### config.mk
export PLATFORM = asap7
export DESIGN_NAME = rob_commit_unit
export DESIGN_NICKNAME = d
export VERILOG_FILES = /design/src/rtl/rob_commit_unit.sv
export SDC_FILE = /design/constraint.sdc
export NUM_CORES = 1
export LEC_CHECK = 0
export BUFFER_PORTS_ARGS = -buffer_cell BUFx2_ASAP7_75t_R
export CAP_MARGIN = 10
export CORE_ASPECT_RATIO = 0.7
export CORE_MARGIN = 1
export CORE_UTILIZATION = 54
export CORNER = BC
export CTS_CLUSTER_DIAMETER = 20
export CTS_CLUSTER_SIZE = 28
export DETAILED_ROUTE_END_ITERATION = 6
export PLACE_DENSITY = 0.83
export SYNTH_ARGS = -nofsm -noshare
export SYNTH_HDL_FRONTEND = slang
export SYNTH_SLANG_ARGS = --single-unit
### constraint.sdc
# times in ps, capacitances in fF
create_clock -name clk -period 260 [get_ports clk]
set_input_delay 65 -clock clk [delete_from_list [all_inputs] [get_ports clk]]
set_output_delay 65 -clock clk [all_outputs]
set_load 0.5 [all_outputs]
### src/rtl/rob_commit_unit.sv
// Commit stage at the head of the reorder buffer: retires completed
// instructions to the register file and turns an excepting head into a
// one-cycle flush, a CP0 exception report and a fixed drain window.
module rob_commit_unit #(
  parameter int DATA_WIDTH     = 32,
  parameter int REG_ADDR_WIDTH = 5,
  parameter int EXC_TYPE_WIDTH = 4,
  parameter int DRAIN_CYCLES   = 3
) (
  input  logic                      clk,
  input  logic                      rst,
  input  logic                      can_commit_in,
  input  logic                      commit_reg_write_en_in,
  input  logic [REG_ADDR_WIDTH-1:0] commit_reg_write_addr_in,
  input  logic [DATA_WIDTH-1:0]     commit_reg_write_data_in,
  input  logic [EXC_TYPE_WIDTH-1:0] commit_exception_type_in,
  input  logic                      commit_is_delayslot_in,
  input  logic [DATA_WIDTH-1:0]     commit_pc_in,
  input  logic                      commit_stall_in,
  output logic                      commit_en_out,
  output logic                      rf_write_en_out,
  output logic [REG_ADDR_WIDTH-1:0] rf_write_addr_out,
  output logic [DATA_WIDTH-1:0]     rf_write_data_out,
  output logic                      flush_out,
  output logic                      exc_valid_out,
  output logic [EXC_TYPE_WIDTH-1:0] exc_type_out,
  output logic [DATA_WIDTH-1:0]     exc_epc_out,
  output logic                      exc_is_delayslot_out,
  output logic                      busy_out,
  output logic [31:0]               retired_count_out
);

  typedef enum logic [1:0] {
    IDLE  = 2'd0,
    FLUSH = 2'd1,
    DRAIN = 2'd2
  } state_t;

  state_t     state;
  logic [3:0] drain_cnt;
  logic       has_exc;

  // A delay-slot instruction reports the PC of its branch (pc - 4), wrapping.
  function automatic logic [DATA_WIDTH-1:0] calc_epc(input logic [DATA_WIDTH-1:0] pc,
                                                     input logic ds);
    calc_epc = ds ? (pc - DATA_WIDTH'(4)) : pc;
  endfunction

  assign has_exc = (commit_exception_type_in != '0);

  // Pop strobe goes back to the ROB in the same cycle; held low during reset.
  assign commit_en_out = rst && (state == IDLE) && can_commit_in && !commit_stall_in;

  assign busy_out = (state != IDLE);

  // Commit state machine with all outputs registered.
  always_ff @(posedge clk or negedge rst) begin
    if (!rst) begin
      state                <= IDLE;
      drain_cnt            <= '0;
      rf_write_en_out      <= 1'b0;
      rf_write_addr_out    <= '0;
      rf_write_data_out    <= '0;
      flush_out            <= 1'b0;
      exc_valid_out        <= 1'b0;
      exc_type_out         <= '0;
      exc_epc_out          <= '0;
      exc_is_delayslot_out <= 1'b0;
      retired_count_out    <= '0;
    end else begin
      case (state)
        IDLE: begin
          flush_out <= 1'b0;
          if (commit_en_out) begin
            retired_count_out <= retired_count_out + 32'd1;
            if (!has_exc) begin
              // Writes to $zero are dropped here so the RF never sees them.
              rf_write_en_out   <= commit_reg_write_en_in && (commit_reg_write_addr_in != '0);
              rf_write_addr_out <= commit_reg_write_addr_in;
              rf_write_data_out <= commit_reg_write_data_in;
              exc_valid_out     <= 1'b0;
            end else begin
              rf_write_en_out      <= 1'b0;
              exc_valid_out        <= 1'b1;
              flush_out            <= 1'b1;
              exc_type_out         <= commit_exception_type_in;
              exc_is_delayslot_out <= commit_is_delayslot_in;
              exc_epc_out          <= calc_epc(commit_pc_in, commit_is_delayslot_in);
              state                <= FLUSH;
            end
          end else begin
            rf_write_en_out <= 1'b0;
            exc_valid_out   <= 1'b0;
          end
        end
        FLUSH: begin
          rf_write_en_out <= 1'b0;
          flush_out       <= 1'b0;
          exc_valid_out   <= 1'b0;
          drain_cnt       <= 4'(DRAIN_CYCLES);
          state           <= DRAIN;
        end
        DRAIN: begin
          rf_write_en_out <= 1'b0;
          flush_out       <= 1'b0;
          exc_valid_out   <= 1'b0;
          if (drain_cnt != '0) drain_cnt <= drain_cnt - 4'd1;
          if (drain_cnt <= 4'd1) state <= IDLE;
        end
        default: begin
          rf_write_en_out <= 1'b0;
          flush_out       <= 1'b0;
          exc_valid_out   <= 1'b0;
          state           <= IDLE;
        end
      endcase
    end
  end

endmodule

Yosys cells after proc, flatten, opt, wreduce, memory -nomap -nowiden
Index checks and enable logic that the tools add are counted.
- register bits after elaboration: 114
- latch bits: 0
- RAM bits: 0
- bits in read-only memories: 0
- input bits: 79
- output and inout bits: 111
- memories: 0
- $add $sub $neg: 3
- $mul: 0
- divide/modulo/power cells: 0
- magnitude comparators: 1
- equal/unequal tests: 6
- shift operators: 0
- multiplexer cells: 13
- bitwise logic cells: 1
- reductions and logical operators: 16
- operator list (kind ; count):
    $add A32 B1 Y32 const B ; 1
    $mux W32 ; 1
    $sub A32 B3 Y32 const B ; 1
    $reduce_and A3 Y1 ; 3
    $ne A2 B2 Y1 const B ; 4
    $pmux W4 S2 ; 1
    $reduce_bool A4 Y1 ; 2
    $mux W1 ; 6
    $mux W2 ; 3
    $pmux W2 S3 ; 1
    $reduce_bool A5 Y1 ; 1
    $le A4 B1 Y1 const B ; 1
    $logic_and A1 B1 Y1 ; 4
    $mux W4 ; 1
    $reduce_and A2 Y1 ; 2
    $reduce_bool A2 Y1 ; 2
    $sub A4 B1 Y4 const B ; 1
    $eq A2 B1 Y1 const B ; 1
    $eq A2 B2 Y1 const B ; 1
    $logic_not A2 Y1 ; 1
    $logic_not A1 Y1 ; 1
    $not A1 Y1 ; 1

Depth between registers and ports, before layout
Gate-level depths: netlist of the first run.
- depth after elaboration: 6
- gate-level depth with buffers: 8
- gate-level depth less buffers: 6

Worst setup path after synthesis of the first run
OpenSTA, ideal clock, no wires.
- kind: input -> register
- start point: input port commit_pc_in[7]
- end point: register exc_epc_out[29]
- setup time: 14.7 ps
- arrival: 211.7 ps
- data required time: 245.3 ps
- slack: 33.6 ps
- stages on the path: 6
- cells stage by stage: OR4x1 > OR4x1 > BUFx3 > OR4x1 > XNOR2x2 > OA21x2
- cells in the longest elaborated chain, start to end: 2
- RTL lines (element ; line ; text):
    from (decl) ; 18 ; input logic [DATA_WIDTH-1:0] commit_pc_in,
    $sub A32 B3 Y32 ; 46 ; calc_epc = ds ? (pc - DATA_WIDTH'(4)) : pc;
    $mux W32 ; 46 ;
    to (signal assigned) ; 88 ; exc_epc_out <= calc_epc(commit_pc_in, commit_is_delayslot_in);
    to (decl) ; 27 ; output logic [DATA_WIDTH-1:0] exc_epc_out,
No other way between the ends.
A chain may end at the register's enable or synchronous reset.

Final worst setup path of the first run
- start point: register state[0]
- end point: output port commit_en_out
- cells in the longest elaborated chain, start to end: 4
- RTL lines (element ; line ; text):
    from (decl) ; 39 ; state_t state;
    from (signal assigned) ; 59 ; state <= IDLE;
    from (signal assigned) ; 89 ; state <= FLUSH;
    from (signal assigned) ; 101 ; state <= DRAIN;
    $logic_not A2 Y1 ; 52 ; assign commit_en_out = rst && (state == IDLE) && can_commit_in && !commit_stall_in;
    $logic_and A1 B1 Y1 (3 in series) ; 52 ;
    to (decl) ; 20 ; output logic commit_en_out,
No other way between the ends.

==> impl_metrics.csv, run 1 <==
group,metric,value,unit
drt,avgViaCountPerCell,6.760,
clock_network,cts_buffers,17,
setup_path,path_class,"flop to output pin",
floorplanning,die_h,12.53,um
drt,drc,0,
cells_and_area,fin_cells,993,
synth,yosys_warnings,1,
setup_path,worstPathRequired,195,ps
min_path,hold_class,"input port to flop",
place,port_buffers,189,
power_and_ir_drop,powerDensity,23380,nW/um^2
synth,avgSynthCellArea,0.1457,sq um
setup_path,critPathMaxStageDelay,49,ps
clock_network,clock_path_buffers,2,
clock_network,htreeDepth,4,
floorplanning,core,154.0,sq um
sta,tns,0,ps
setup_path,critPathLaunchType,"flop",
flow_run,cap_violations,0,
global_routing,grt_pass1_wl,3.084,mm
floorplanning,rows,38,
clock_network,clkTransAtPathRegs,11,ps
sta,timing.final.crit_share,96.61,%
setup_path,startpoint,"state[0]$_DFFE_PN0P_",
cells_and_area,drive_above_1_share,36.64,%
setup_path,crit_chain,"NAND2x2 > NOR3x1 > BUFx10 > BUFx2",
power_and_ir_drop,intPower,1.845,mW
setup_path,cp.buffers_inverters,2,
setup_path,r2r-start,"retired_count_out[4]$_DFFE_PN0P_",
global_routing,grt_pass1_vias,6288,
clock_network,clk_latency,62,ps
sta,slew_headroom,17.78,%
sta,setup_viol,0,
global_routing,grt.total_usage,11.36,%
sta,drv_slew,0,
power_and_ir_drop,combPwrFrac,31.6,%
sta,grt_setup_unrepaired,"false",
global_routing,grt_start_max_net_pins,115,
sta,tightest_slew,263.1,ps
floorplanning,initial_core_util,55.55,%
setup_path,cpMaxStageDelayCell,"DFFASRHQNx1",
drt,vias,6713,
place,gp_congestion,0.5892,
sta,period_minus_slack,251.2,ps
drt,wire_per_inst,1.991,um
synth,yosysSeqAreaShare,50.51,%
power_and_ir_drop,clock_power_share,30.1,%
sta,fin_worst_skew,3.555,ps
sta,max_freq,3.981,GHz
setup_path,end_kind,"output pin",
synth,synth.cell_area,85.56,sq um
power_and_ir_drop,power_frac_seq,38.2,%
synth,ys_seq_elements,114,
power_and_ir_drop,leakage,58.20,nW
power_and_ir_drop,p_switching,0.7720,mW
setup_path,path_max_fanout,17,
setup_path,cp_top_family,"flip-flops",
run_status,outcome,"finished, final reports clean",
cells_and_area,fin_nets,983,
cells_and_area,fin_util,72.68,%
min_path,hold_start,"commit_reg_write_en_in",
drt,wl,1.977,mm
synth,syn_inst,587,
clock_network,cts-root-buf,"BUFx4",
floorplanning,io_pins,190,
floorplanning,dieArea,213.6,sq um
power_and_ir_drop,peakVddDrop,8125,uV
place,hpwl,1.510,mm
drt,first_pass_iters,4,
drt,ant_nets,0,
clock_network,cts_sinks,114,
clock_network,cts_tree,"built",
cells_and_area,n_antenna_cell,0,
place,place_area,106.3,sq um
cells_and_area,finish.instance_area,111.9,sq um
place,dp.cells,957,
setup_path,worstPathArrival,186,ps
cells_and_area,area_growth,30.85,%
global_routing,grt_overflow_total,0,
sta,hold_viol,0,
synth,ys_types,32,
drt,initialDrtViolationCount,125,
power_and_ir_drop,swShare,29.50,%
floorplanning,die_x,17.04,um
## path summary, 6_finish.rpt
kind	endpoint	slack (ps)	depth (start not counted)
setup / recovery	commit_en_out	9	4
max in group asynchronous	rf_write_data_out[3]$_DFFE_PN0P_	149	2
min in group asynchronous	retired_count_out[18]$_DFFE_PN0P_	18	2
setup reg to reg	retired_count_out[28]$_DFFE_PN0P_	22	5
hold reg to reg	exc_epc_out[7]$_DFFE_PN0P_	39	1
hold / removal	rf_write_en_out$_DFF_PN0_	15	2
## through the flow
stage | power, mW | hold WS [ps] | setup WS, ps
after floorplan | 1.494 | 37.25 | 33.60
after global placement | 1.812 | 39.15 | 7.842
after detailed placement | 1.828 | 38.52 | 4.194
after CTS | 2.617 | 13.52 | 2.546
after global routing | 2.700 | 11.10 | 0.1130
final | 2.617 | 14.70 | 8.810
## flip-flops by register name, summed over array words and instances, names as in the netlist
signal	cells
drain_cnt	4
rf_write_en_out	1
exc_type_out	4
state	2
exc_epc_out	32
retired_count_out	32
exc_is_delayslot_out	1
rf_write_addr_out	5
exc_valid_out	1
rf_write_data_out	32
## synthesized netlist by cell type (all sizes together)
cell type	count	area, sq um
AND2	5	0.4374
NOR2	38	3.324
AND3	9	0.7873
INV	119	5.205
XNOR2	53	8.588
OR2	6	0.5249
OR3	40	3.543
AO221	1	0.1458
OA22	2	0.2916
AO22	3	0.3937
AO222	1	0.1750
AOI21	4	0.4666
NOR3	1	0.1604
OA21	26	2.654
OAI21	5	0.5832
BUF	26	2.070
AO32	2	0.2333
TIEHI	1	0.04374
AND4	1	0.1021
AO21	65	5.686
DFFASRHQN	114	43.22
AOI22	1	0.1458
NAND2	9	0.8456
OR5	17	1.983
XOR2	1	0.1604
OR4	37	3.791
## cell usage in the layout (no fill, tap or decap), drive strengths merged
cell type and instances:
AO21 65, BUF 233, AND2 5, OR5 17, AO222 1, INV 129, AO32 2, XNOR2 53
AOI21 4, OR3 40, AO22 3, DFFASRHQN 114, XOR2 1, AND4 1, OA21 26, OR2 6
NAND2 9, OAI21 5, OR4 37, TIEHI 114, OA22 2, NOR3 1, AO221 1, AND3 9
NOR2 38, AOI22 1
## cell families after synthesis
kind of cell,share of synthesized area (%)
xor+xnor,10.22
other cells,0.05112
simple gates,18.12
buf+inv,8.504
flops,50.51
compound gates,12.59
## layer usage
layer | wire [um] | track usage (%) | share of wire, % | vias up
M1 | - | - | - | 2438
M2 | 666 | 26.28 | 34 | 3570
M3 | 919 | 21.55 | 46 | 594
M4 | 303 | 4.780 | 15 | 111
M5 | 87 | 3.730 | 4.4 | 0
M6 | 0 | 0 | 0 | 0
M7 | 0 | 0 | 0 | -
## timing repair
item / 4_1_cts / 5_1_grt
setup buffers: 1 / 2
pin swaps: 0 / 2
hold buffers: 0 / 0
gates resized for setup: 0 / 1
gates cloned: 0 / 1
setup endpoints to repair: 1 / 1
## power groups by stage
stage	Sequential, mW	Clock, mW	Combinational, mW
6_report	1.00	0.789	0.828
5_1_grt	1.01	0.817	0.872
3_3_place_gp	1.01	0	0.802
2_1_floorplan	0.998	0	0.496
3_5_place_dp	1.02	0	0.813
4_1_cts	0.999	0.792	0.826
## area by class of cell
type                    instances  area (sq um)
tie cells                     114         4.986
flip-flops and latches        114         43.22
fillers                       784         42.08
multi-input cells             327         35.02
well taps                      76         2.216
clock inverters                10        0.8602
repair buffers                211         16.13
inverters                     119         5.205
clock buffers                  22         4.316
Power figures use the tool's default switching activity.
==> inputs of run 2 (changes only) <==
Settings changed: BUFFER_PORTS_ARGS -buffer_cell BUFx2_ASAP7_75t_R to not set, CORE_UTILIZATION 54 to 63, DONT_BUFFER_PORTS set to 1, PLACE_DENSITY 0.83 to 0.81.
==> run 2 against run 1 <==
The flow now finishes with violations (max-slew violations). Largest cell class unchanged. Critical endpoint unchanged. Critical path depth is 1 lower. Largest power group unchanged. Power is 9.5% lower. Clock-buffer cell count is 2 lower. Register-to-register slack worse by 2 ps.
==> impl_metrics.csv, run 2 (synthesis results as in run 1) <==
group,metric,value,unit
run_status,outcome,"finished, violations left",
run_status,violations,"max-slew violations",
setup_path,cp.buffers_inverters,1,
cells_and_area,multi_input_area,35.02,sq um
setup_path,r2r-start,"retired_count_out[4]$_DFFE_PN0P_",
global_routing,grt_pass1_wl,2.663,mm
setup_path,cp_top_family,"flip-flops",
floorplanning,rows,35,
floorplanning,die_h,11.75,um
clock_network,clk_latency,62,ps
setup_path,r2r_cells,5,
sta,timing.final.crit_share,96.87,%
place,gp_congestion,0.5772,
cells_and_area,drive_above_1_share,19.42,%
cells_and_area,layout_commonest_cell,"INVx1",
drt,first_pass_iters,3,
sta,tightest_slew,347.8,ps
cells_and_area,n_antenna_cell,0,
setup_path,critPathMaxStageDelay,49,ps
place,hpwl,1.314,mm
cells_and_area,fin_util,74.37,%
power_and_ir_drop,power_frac_seq,42.2,%
cells_and_area,reg_top3,"exc_epc_out (32), retired_count_out (32), rf_write_data_out (32)",
power_and_ir_drop,combPwrFrac,24.4,%
power_and_ir_drop,peakVddDrop,7633,uV
setup_path,worstPathRequired,195,ps
drt,initialDrtViolationCount,215,
floorplanning,die_x,15.93,um
setup_path,cp.depth,3,
clock_network,clock_path_buffers,2,
power_and_ir_drop,intPower,1.656,mW
drt,drc,0,
setup_path,cpMaxStageDelayCell,"DFFASRHQNx1",
min_path,hold_class,"input port to flop",
drt,vias,5863,
sta,drv_slew,36,
global_routing,grt_pass1_vias,5243,
cells_and_area,most-common-layout-cells,"INVx1 (119), DFFASRHQNx1 (114), TIEHIx1 (114)",
sta,setup_viol,0,
clock_network,cts_tree,"built",
global_routing,grt_start_max_net_pins,115,
sta,slew_headroom,-8.676,%
power_and_ir_drop,p_switching,0.7128,mW
setup_path,timing.rr.end,"retired_count_out[28]$_DFFE_PN0P_",
setup_path,critPathLaunchType,"flop",
clock_network,htreeDepth,4,
setup_path,startpoint,"state[1]$_DFFE_PN0P_",
power_and_ir_drop,clock_power_share,33.4,%
drt,ant_nets,0,
floorplanning,core,131.1,sq um
cells_and_area,register_area,43.22,sq um
global_routing,grt.total_usage,11.20,%
floorplanning,initial_core_util,65.24,%
place,port_buffers,0,
setup_path,path_class,"flop to output pin",
clock_network,clkTransAtPathRegs,12,ps
clock_network,cts_sinks,114,
global_routing,grt_overflow_total,0,
power_and_ir_drop,swShare,30.09,%
floorplanning,io_pins,190,
setup_path,cp-endpoint,"commit_en_out",
sta,fin_worst_skew,5.227,ps
setup_path,path_max_fanout,20,
clock_network,cts-root-buf,"BUFx4",
cells_and_area,area_growth,14.01,%
sta,tns,0,ps
drt,wire_per_inst,2.195,um
setup_path,end_kind,"output pin",
sta,hold_viol,0,
setup_path,worstPathArrival,187,ps
cells_and_area,fin_nets,787,
floorplanning,dieArea,187.2,sq um
sta,period_minus_slack,251.9,ps
drt,wl,1.736,mm
flow_run,cap_violations,0,
setup_path,crit_chain,"NAND2x2 > NOR3x1 > BUFx3",
sta,max_freq,3.971,GHz
setup_path,rrSetupSlack,20,ps
cells_and_area,fill_cells,636,
sta,grt_setup_unrepaired,"false",
clock_network,cts_buffers,17,
power_and_ir_drop,leakage,47.48,nW
drt,avgViaCountPerCell,7.412,
power_and_ir_drop,powerDensity,24280,nW/um^2
## run 2: power groups by stage
stage	Sequential, mW	Combinational [mW]	Clock, mW
2_1_floorplan	0.998	0.496	0
3_3_place_gp	1.01	0.550	0
3_5_place_dp	1.01	0.558	0
4_1_cts	0.997	0.582	0.794
5_1_grt	1.01	0.610	0.819
6_report	1.00	0.578	0.791
## run 2: repair_timing
action,in CTS,in global routing
endpoints found under the hold margin,114,1
setup buffers,1,0
setup endpoints to repair,1,0
hold buffers,1,1
## run 2: layer usage
metal / part of all wire (%) / routed length, um / GRT usage, %
M7: 0 / 0 / 0
M3: 42 / 729 / 19.56
M5: 6.7 / 116 / 4.137
M2: 32 / 561 / 25.06
M6: 0 / 0 / 0
M4: 19 / 328 / 7.413
## run 2: worst min-delay path by stage
stage / start / end / slack, ps / cells after the start
2_1_floorplan: exc_epc_out[7]$_DFFE_PN0P_ / exc_epc_out[7]$_DFFE_PN0P_ / 37 / 1
3_3_place_gp: exc_epc_out[7]$_DFFE_PN0P_ / exc_epc_out[7]$_DFFE_PN0P_ / 39 / 1
3_5_place_dp: exc_epc_out[7]$_DFFE_PN0P_ / exc_epc_out[7]$_DFFE_PN0P_ / 39 / 1
4_1_cts: commit_reg_write_en_in / rf_write_en_out$_DFF_PN0_ / 1 / 1
5_1_grt: commit_reg_write_data_in[26] / rf_write_data_out[26]$_DFFE_PN0P_ / 1 / 1
6_report: commit_reg_write_data_in[29] / rf_write_data_out[29]$_DFFE_PN0P_ / 4 / 1
## run 2: cell type report
| cell class | instances | share of cell area (%) |
|---|---|---|
| flip-flops and latches | 114 | 44.30 |
| multi-input cells | 327 | 35.90 |
| inverters | 119 | 5.336 |
| tie cells | 114 | 5.112 |
| clock buffers | 20 | 4.170 |
| well taps | 70 | 2.093 |
| clock inverters | 12 | 1.599 |
| repair buffers | 15 | 1.480 |
## run 2: through the flow
step	instance area (sq um)	power, mW	worst slack (ps)	hold WS, ps	instances
floorplan	90.50	1.494	33.60	37.25	700
CTS	97.47	2.373	10.45	1.050	790
detailed placement	91.58	1.570	6.903	38.78	756
finish	97.54	2.369	8.147	3.737	791
global placement	91.58	1.560	18.35	38.70	756
global route	97.54	2.438	3.330	1.103	791
## run 2: worst reg2reg max path, stage by stage, from the launching register on
cell         delay [ps]
DFFASRHQNx1          50
OR3x2                37
OR4x1                40
OR3x1                42
OR4x1                34
XNOR2x2              22
==> inputs of run 3 (changes only) <==
Settings changed: PLACE_DENSITY 0.81 to 0.83.
==> run 3 against run 2 <==
Register-to-register slack improved by 4 ps. Sequential power hardly changed. Non-clock buffer count increased by 4. Critical path type unchanged. Worst hold slack improved by 0.24 ps. Largest cell class unchanged. Wire length up 2.2%. Sequential share of layout area about the same. The flow now finishes without violations. Critical path depth did not move.
==> impl_metrics.csv, run 3 (synthesis results as in run 1) <==
group,metric,value,unit
sta,tns,0,ps
setup_path,critPathMaxStageDelay,55,ps
sta,period_minus_slack,248.3,ps
cells_and_area,register_area,43.22,sq um
drt,first_pass_iters,4,
setup_path,rrSetupSlack,24,ps
setup_path,cp_top_family,"flip-flops",
power_and_ir_drop,leakage,47.67,nW
floorplanning,dieArea,187.2,sq um
setup_path,timing.rr.end,"retired_count_out[28]$_DFFE_PN0P_",
place,dp.cells,759,
cells_and_area,fin_cells,795,
cells_and_area,reg_top3,"exc_epc_out (32), retired_count_out (32), rf_write_data_out (32)",
drt,drc,0,
global_routing,grt_overflow_total,0,
clock_network,htreeDepth,4,
global_routing,grt_pass1_wl,2.750,mm
place,hpwl,1.337,mm
cells_and_area,area_growth,14.09,%
sta,timing.final.crit_share,95.48,%
drt,avgViaCountPerCell,7.333,
setup_path,crit_chain,"NAND2x2 > NOR3x1 > BUFx3",
drt,vias,5830,
sta,slew_headroom,17.57,%
sta,finalWorstSetupSlack,11.74,ps
cells_and_area,fin_nets,791,
clock_network,cts_tree,"built",
sta,fin_worst_skew,4.115,ps
power_and_ir_drop,peakVddDrop,5848,uV
setup_path,worstPathArrival,183,ps
cells_and_area,most-common-layout-cells,"INVx1 (119), DFFASRHQNx1 (114), TIEHIx1 (114)",
floorplanning,initial_core_util,65.24,%
sta,setup_viol,0,
setup_path,path_class,"flop to output pin",
setup_path,worstPathRequired,195,ps
drt,wl_m3,752,um
clock_network,cts-root-buf,"BUFx4",
drt,ant_nets,0,
drt,wl,1.775,mm
min_path,hold_class,"input port to async pin",
floorplanning,core,131.1,sq um
clock_network,clk_latency,61,ps
global_routing,grt_start_max_net_pins,115,
setup_path,cpMaxStageDelayCell,"DFFASRHQNx1",
setup_path,end_kind,"output pin",
drt,wire_per_inst,2.233,um
cells_and_area,fill_cells,645,
clock_network,clkTransAtPathRegs,12,ps
sta,hold_viol,0,
run_status,outcome,"finished, final reports clean",
setup_path,critPathLaunchType,"flop",
setup_path,cp.buffers_inverters,1,
cells_and_area,layout_commonest_cell,"INVx1",
drt,m4WireLength,335,um
place,port_buffers,0,
cells_and_area,n_antenna_cell,0,
power_and_ir_drop,powerDensity,23780,nW/um^2
floorplanning,die_x,15.93,um
global_routing,grt.total_usage,11.66,%
sta,holdWs,3.982,ps
place,pre_cts_ws,8.788,ps
clock_network,clock_path_buffers,2,
flow_run,cap_violations,0,
global_routing,grt_pass1_vias,5339,
clock_network,cts_sinks,114,
sta,max_freq,4.028,GHz
setup_path,r2r-start,"retired_count_out[4]$_DFFE_PN0P_",
floorplanning,rows,35,
setup_path,r2r_cells,5,
floorplanning,die_h,11.75,um
clock_network,cts_buffers,17,
cells_and_area,multi_input_area,35.02,sq um
sta,tightest_slew,263.8,ps
drt,wl_m2,557,um
floorplanning,io_pins,190,
drt,initialDrtViolationCount,212,
setup_path,path_max_fanout,10,
cells_and_area,drive_above_1_share,19.86,%
cells_and_area,finish.instance_area,97.61,sq um
place,place_area,91.96,sq um
place,gp_congestion,0.5998,
sta,grt_setup_unrepaired,"false",
sta,drv_slew,0,
==> run 3: power by group <==
part / internal (mW) / total (mW) / switching, mW
combinational: 0.308 / 0.582 / 0.273
sequential: 0.879 / 1.00 / 0.122
clock: 0.415 / 0.738 / 0.323
==> run 3: repair_timing <==
action                                  CTS  global route
hold buffers                              1             1
endpoints found under the setup margin    0             1
endpoints found under the hold margin   114             1
setup buffers                             0             2
==> run 3: worst max-delay path by stage <==
stage,from,end,slack (ps),cells past startpoint
after floorplan,commit_pc_in[7],exc_epc_out[29]$_DFFE_PN0P_,34,6
after global placement,rst,retired_count_out[28]$_DFFE_PN0P_,14,5
after detailed placement,rst,retired_count_out[28]$_DFFE_PN0P_,9,5
after CTS,state[1]$_DFFE_PN0P_,commit_en_out,3,3
after global routing,state[1]$_DFFE_PN0P_,commit_en_out,3,3
final,state[1]$_DFFE_PN0P_,commit_en_out,12,3
==> run 3: layout make-up <==
class	count	area share, %
clock inverter	14	1.733
inverter	119	5.332
timing repair buffer	19	1.957
tie	114	5.108
multi-input combinational	327	35.88
clock buffer	18	3.630
sequential	114	44.27
tap	70	2.091
==> run 3: through the flow <==
step           utilization [%]  power (mW)
3_3_place_gp             70.12       1.562
3_5_place_dp             70.12       1.572
4_1_cts                  74.24       2.319
2_1_floorplan                -       1.494
5_1_grt                  74.43       2.396
6_report                 74.43       2.321
==> run 3: routing by layer <==
layer | track usage (%) | share of wire, %
M6 | 0 | 0
M4 | 7.413 | 19
M7 | 0 | 0
M2 | 25.82 | 31
M5 | 4.741 | 7.2
M3 | 20.49 | 42
